<file path="config.mk">
export PLATFORM = ihp-sg13g2
export DESIGN_NAME = addsub_arbiter
export DESIGN_NICKNAME = d
export VERILOG_FILES = /design/src/rtl/addsub_pkg.sv /design/src/rtl/add_sub_8bit.sv /design/src/rtl/addsub_arbiter.sv
export SDC_FILE = /design/constraint.sdc
export NUM_CORES = 1
export LEC_CHECK = 0
export BUFFER_PORTS_ARGS = -buffer_cell sg13g2_buf_2
export CELL_PAD_IN_SITES_DETAIL_PLACEMENT = 0
export CELL_PAD_IN_SITES_GLOBAL_PLACEMENT = 1
export CORE_MARGIN = 20
export CORE_UTILIZATION = 46
export DETAILED_ROUTE_END_ITERATION = 12
export GPL_TIMING_DRIVEN = 0
export PLACE_DENSITY = 0.91
export SLEW_MARGIN = 20
export SYNTH_ARGS = -nofsm -noshare
export SYNTH_HDL_FRONTEND = slang
export SYNTH_SLANG_ARGS = --single-unit
export TNS_END_PERCENT = 30
</file>
<file path="constraint.sdc">
create_clock -name clk -period 4.55 [get_ports clk]
set_clock_uncertainty 0.2 [all_clocks]
set_input_delay 0.455 -clock clk [delete_from_list [all_inputs] [get_ports clk]]
set_output_delay 0.455 -clock clk [all_outputs]
set_load 0.01 [all_outputs]
</file>
<file path="src/rtl/addsub_pkg.sv">
// Shared definitions for the add/sub arbiter slice: datapath width,
// arbiter FSM state type and requester-id type.
package addsub_pkg;

    localparam int DATA_W = 8;

    typedef enum logic [1:0] {
        IDLE = 2'd0,
        EXEC = 2'd1,
        RESP = 2'd2
    } state_t;

    // One bit selects between the two requesters.
    typedef logic req_id_t;

endpackage

</file>
<file path="src/rtl/add_sub_8bit.sv">
// Shared 8-bit add/subtract datapath. Wraps modulo 2^8; no carry out.
module add_sub_8bit
    import addsub_pkg::*;
(
    input  logic [DATA_W-1:0] A,
    input  logic [DATA_W-1:0] B,
    input  logic              Subtract,
    output logic [DATA_W-1:0] Result
);

    assign Result = Subtract ? (A - B) : (A + B);

endmodule

</file>
<file path="src/rtl/addsub_arbiter.sv">
// Two-requester arbiter in front of one shared add/sub datapath.
// IDLE accepts one operation, EXEC registers the datapath result,
// RESP holds it until the consumer takes it.
// Build option: define ADDSUB_ARB_RR_EN for round-robin contention
// handling; otherwise requester 0 has fixed priority.
module addsub_arbiter
    import addsub_pkg::*;
(
    input  logic              clk,
    input  logic              reset,
    input  logic              req0_valid,
    output logic              req0_ready,
    input  logic [DATA_W-1:0] req0_A,
    input  logic [DATA_W-1:0] req0_B,
    input  logic              req0_Subtract,
    input  logic              req1_valid,
    output logic              req1_ready,
    input  logic [DATA_W-1:0] req1_A,
    input  logic [DATA_W-1:0] req1_B,
    input  logic              req1_Subtract,
    output logic              resp_valid,
    input  logic              resp_ready,
    output req_id_t           resp_id,
    output logic [DATA_W-1:0] Result
);

    state_t            state;
    req_id_t           grant;
    req_id_t           id_q;
    logic [DATA_W-1:0] a_q;
    logic [DATA_W-1:0] b_q;
    logic              sub_q;
    logic [DATA_W-1:0] dp_result;
    logic              any_valid;

    assign any_valid = req0_valid | req1_valid;

`ifdef ADDSUB_ARB_RR_EN
    req_id_t last_grant;

    // Remember who won the most recent acceptance; reset favours requester 0.
    always_ff @(posedge clk) begin
        if (reset)
            last_grant <= 1'b1;
        else if (state == IDLE && any_valid)
            last_grant <= grant;
    end
`endif

    // Pick the winner among pending requesters.
    always_comb begin
        grant = 1'b0;
        if (req1_valid && !req0_valid)
            grant = 1'b1;
        else if (req0_valid && req1_valid) begin
`ifdef ADDSUB_ARB_RR_EN
            grant = ~last_grant;
`else
            grant = 1'b0;
`endif
        end
    end

    // Ready only for the winner, and only while waiting for work.
    assign req0_ready = (state == IDLE) && req0_valid && (grant == 1'b0);
    assign req1_ready = (state == IDLE) && req1_valid && (grant == 1'b1);

    add_sub_8bit u_add_sub (
        .A        (a_q),
        .B        (b_q),
        .Subtract (sub_q),
        .Result   (dp_result)
    );

    // Accept -> execute -> respond; reset drops any operation in flight.
    always_ff @(posedge clk) begin
        if (reset) begin
            state      <= IDLE;
            resp_valid <= 1'b0;
            resp_id    <= 1'b0;
            Result     <= '0;
            a_q        <= '0;
            b_q        <= '0;
            sub_q      <= 1'b0;
            id_q       <= 1'b0;
        end else begin
            case (state)
                IDLE: begin
                    if (any_valid) begin
                        a_q   <= grant ? req1_A : req0_A;
                        b_q   <= grant ? req1_B : req0_B;
                        sub_q <= grant ? req1_Subtract : req0_Subtract;
                        id_q  <= grant;
                        state <= EXEC;
                    end
                end
                EXEC: begin
                    Result     <= dp_result;
                    resp_id    <= id_q;
                    resp_valid <= 1'b1;
                    state      <= RESP;
                end
                RESP: begin
                    if (resp_ready) begin
                        resp_valid <= 1'b0;
                        state      <= IDLE;
                    end
                end
                default: state <= IDLE;
            endcase
        end
    end

endmodule

</file>
==> impl_metrics.toml <==
[sta]
timing.fmax_mhz = 504.3
drv_fanout = 0
max-slew-margin-rel = 0.8719
tightest_slew_ns = 0.3212
hold_violations = 0
period_needed_ns = 1.983
finalSetupViolCount = 0
finalMaxSlewViolations = 0
setup_tns_ns = 0
rsz0062_at_grt = "no"
final.period_utilization = 0.4359

[floorplanning]
start_util = 0.4883
nWellTaps = 0
coreArea_um2 = 7971
fp.dieW_um = 132.0
die_y_um = 132.0
dieArea_um2 = 17420
design.portCount = 51
num_rows = 23

[worst_setup_path]
critPathKind = "flip-flop to flip-flop"
crit_required_ns = 4.45
critPathArrivalTime_ns = 1.89
r2r_cells = 10
setup.worst_path.end_class = "flip-flop"
crit_path_start_kind = "flip-flop"
worstPathMaxFanout = 8

[grt]
grt_max_degree = 9
grt_overflow = 0
grt_pass1_vias = 2140
grt_usage = 0.06661
antenna_found_initial = 0
grt_pass1_wl_um = 12920

[cts]
cts.sinks = 30
htreeDepth = 3
clockBufferDepth = 2
cts_tree = "built"
cts_buffers = 9
clk_pin_slew_ns = 0.04
cts_resized = 0
cts_hold_buffers = 0
clock_latency_ns = 0.22
cts-root-buf = "buf_4"
cts_setup_buffers = 0

[yosys]
synth-seq-cells = 30
ys_seq_area_frac = 0.3776
avgSynthCellArea_um2 = 14.41
postSynthCellCount = 270
yosys_warnings = 1
yosysUniqueCellTypes = 32
synth_area_um2 = 3892

[detailed_routing]
wl_metal2_um = 4274
wl_um = 8068
wl_per_cell_um = 21.57
drc_errors = 0
via_per_inst = 5.521
vias = 2065
drt_iter0_markers = 86
postRouteAntennaNets = 0
dr.pass1.iters = 4
routed-wl-metal3_um = 3676
metal4_length_um = 117

[pwr]
power_uw = 779.5
power_leakage_uw = 0.2120
power.density_nw_per_um2 = 162.5
irDropWorstVdd_v = 0.001454

[job]
timing.max_cap.violations = 0

[final_layout]
antenna_cells = 0
layout.nets = 413
area_growth_syn_to_layout_pct = 23.26
fillers = 482
drive_gt1_frac = 0.1818

[place]
place.gp.congestion = 0.5377
io_buffers = 49
dp_hpwl_um = 6518

[hold_path]
hold_path_class = "flip-flop to flip-flop"
whs_path_depth = 2

[run_status]
run_status = "complete, no violations"
-- logic make-up (layout without fill, tap and decap cells) --
family | Yosys count | after routing | share of synthesized area
mux | 19 | 19 | 0.08858
other cells | 1 | 30 | 0.001865
buf+inv | 22 | 97 | 0.04802
simple gates | 144 | 144 | 0.3268
flops | 30 | 30 | 0.3776
xor+xnor | 14 | 14 | 0.05222
compound gates | 40 | 40 | 0.1049
-- synthesized netlist by cell type --
cell,count,area share
a21o_1,1,0.0033
a21oi_1,17,0.040
a221oi_1,6,0.022
a22oi_1,5,0.014
and2_1,6,0.014
and3_1,2,0.0065
and4_1,1,0.0037
and4_2,1,0.0042
buf_1,11,0.021
buf_2,3,0.0070
buf_8,2,0.012
dfrbpq_1,30,0.38
inv_1,6,0.0084
mux2_1,19,0.089
nand2_1,17,0.032
nand2b_1,5,0.012
nand3_1,6,0.014
nand4_1,2,0.0056
nor2_1,54,0.10
nor2b_1,11,0.026
nor3_1,24,0.056
nor3_2,1,0.0042
nor4_1,3,0.0084
nor4_2,2,0.011
o21ai_1,11,0.026
or2_1,2,0.0047
or3_1,3,0.0098
or3_2,1,0.0037
or4_1,3,0.011
tiehi,1,0.0019
xnor2_1,10,0.037
xor2_1,4,0.015
-- per-layer routing --
layer / GRT usage / share of wire
Metal2: 0.1620 / 0.53
Metal3: 0.1103 / 0.46
Metal4: 0.0005400 / 0.015
Metal5: 0 / 0
-- cells in the final DEF (no fill, tap or decap), drive strengths merged --
cell / Yosys / layout
buf: 16 / 89
nor2: 54 / 54
dfrbpq: 30 / 30
tiehi: 1 / 30
nor3: 25 / 25
mux2: 19 / 19
nand2: 17 / 17
a21oi: 17 / 17
nor2b: 11 / 11
o21ai: 11 / 11
xnor2: 10 / 10
inv: 6 / 8
and2: 6 / 6
nand3: 6 / 6
a221oi: 6 / 6
nand2b: 5 / 5
a22oi: 5 / 5
nor4: 5 / 5
xor2: 4 / 4
or3: 4 / 4
or4: 3 / 3
nand4: 2 / 2
or2: 2 / 2
and3: 2 / 2
and4: 2 / 2
a21o: 1 / 1
-- worst max-delay path: stages, from the launching register on --
cell and delay (ns):
dfrbpq_1 0.18, buf_2 0.08, buf_1 0.14, buf_2 0.12, buf_1 0.17, o21ai_1 0.15, nand3_1 0.11, or3_1 0.20
a22oi_1 0.17, a221oi_1 0.13, or4_1 0.22
-- registers in the layout (all words and copies together) (netlist names) --
signal	cells
state	2
a_q	8
b_q	8
id_q	1
Result	8
resp_id	1
resp_valid	1
sub_q	1
-- path summary, 6_finish.rpt --
path,from,endpoint,slack (ns)
setup / recovery,sub_q$_SDFFE_PP0P_,Result[6]$_SDFFE_PP0P_,2.57
hold / removal,Result[4]$_SDFFE_PP0P_,Result[4]$_SDFFE_PP0P_,0.09
setup reg to reg,sub_q$_SDFFE_PP0P_,Result[6]$_SDFFE_PP0P_,2.57
hold reg to reg,Result[4]$_SDFFE_PP0P_,Result[4]$_SDFFE_PP0P_,0.09
-- cell type report --
class,instances,area (µm²),area share
flip-flops and latches,30,1470,0.3064
tie cells,30,217.7,0.04539
multi-input cells,217,2228,0.4644
clock inverters,2,10.89,0.002269
clock buffers,9,130.6,0.02723
plain buffers,16,154.2,0.03215
repair buffers,64,553.4,0.1154
inverters,6,32.66,0.006808
-- power by group --
group	switching (µW)	total [µW]	internal (µW)
Clock	63.2	137	73.4
Sequential	18.6	415	397
Combinational	125	228	103
Total	206	780	573
-- metrics by stage --
stage	setup WS, ns	util	hold WS, ns	cells	instance area (µm²)
floorplan	2.784	-	0.07400	299	4102
global placement	2.535	0.5705	0.07985	348	4547
detailed placement	2.611	0.5841	0.08195	363	4656
CTS	2.598	0.6019	0.09286	374	4797
global route	2.472	0.6019	0.1127	374	4797
finish	2.567	0.6019	0.08632	374	4797
Note: power is estimated with default switching activity, not from simulation.
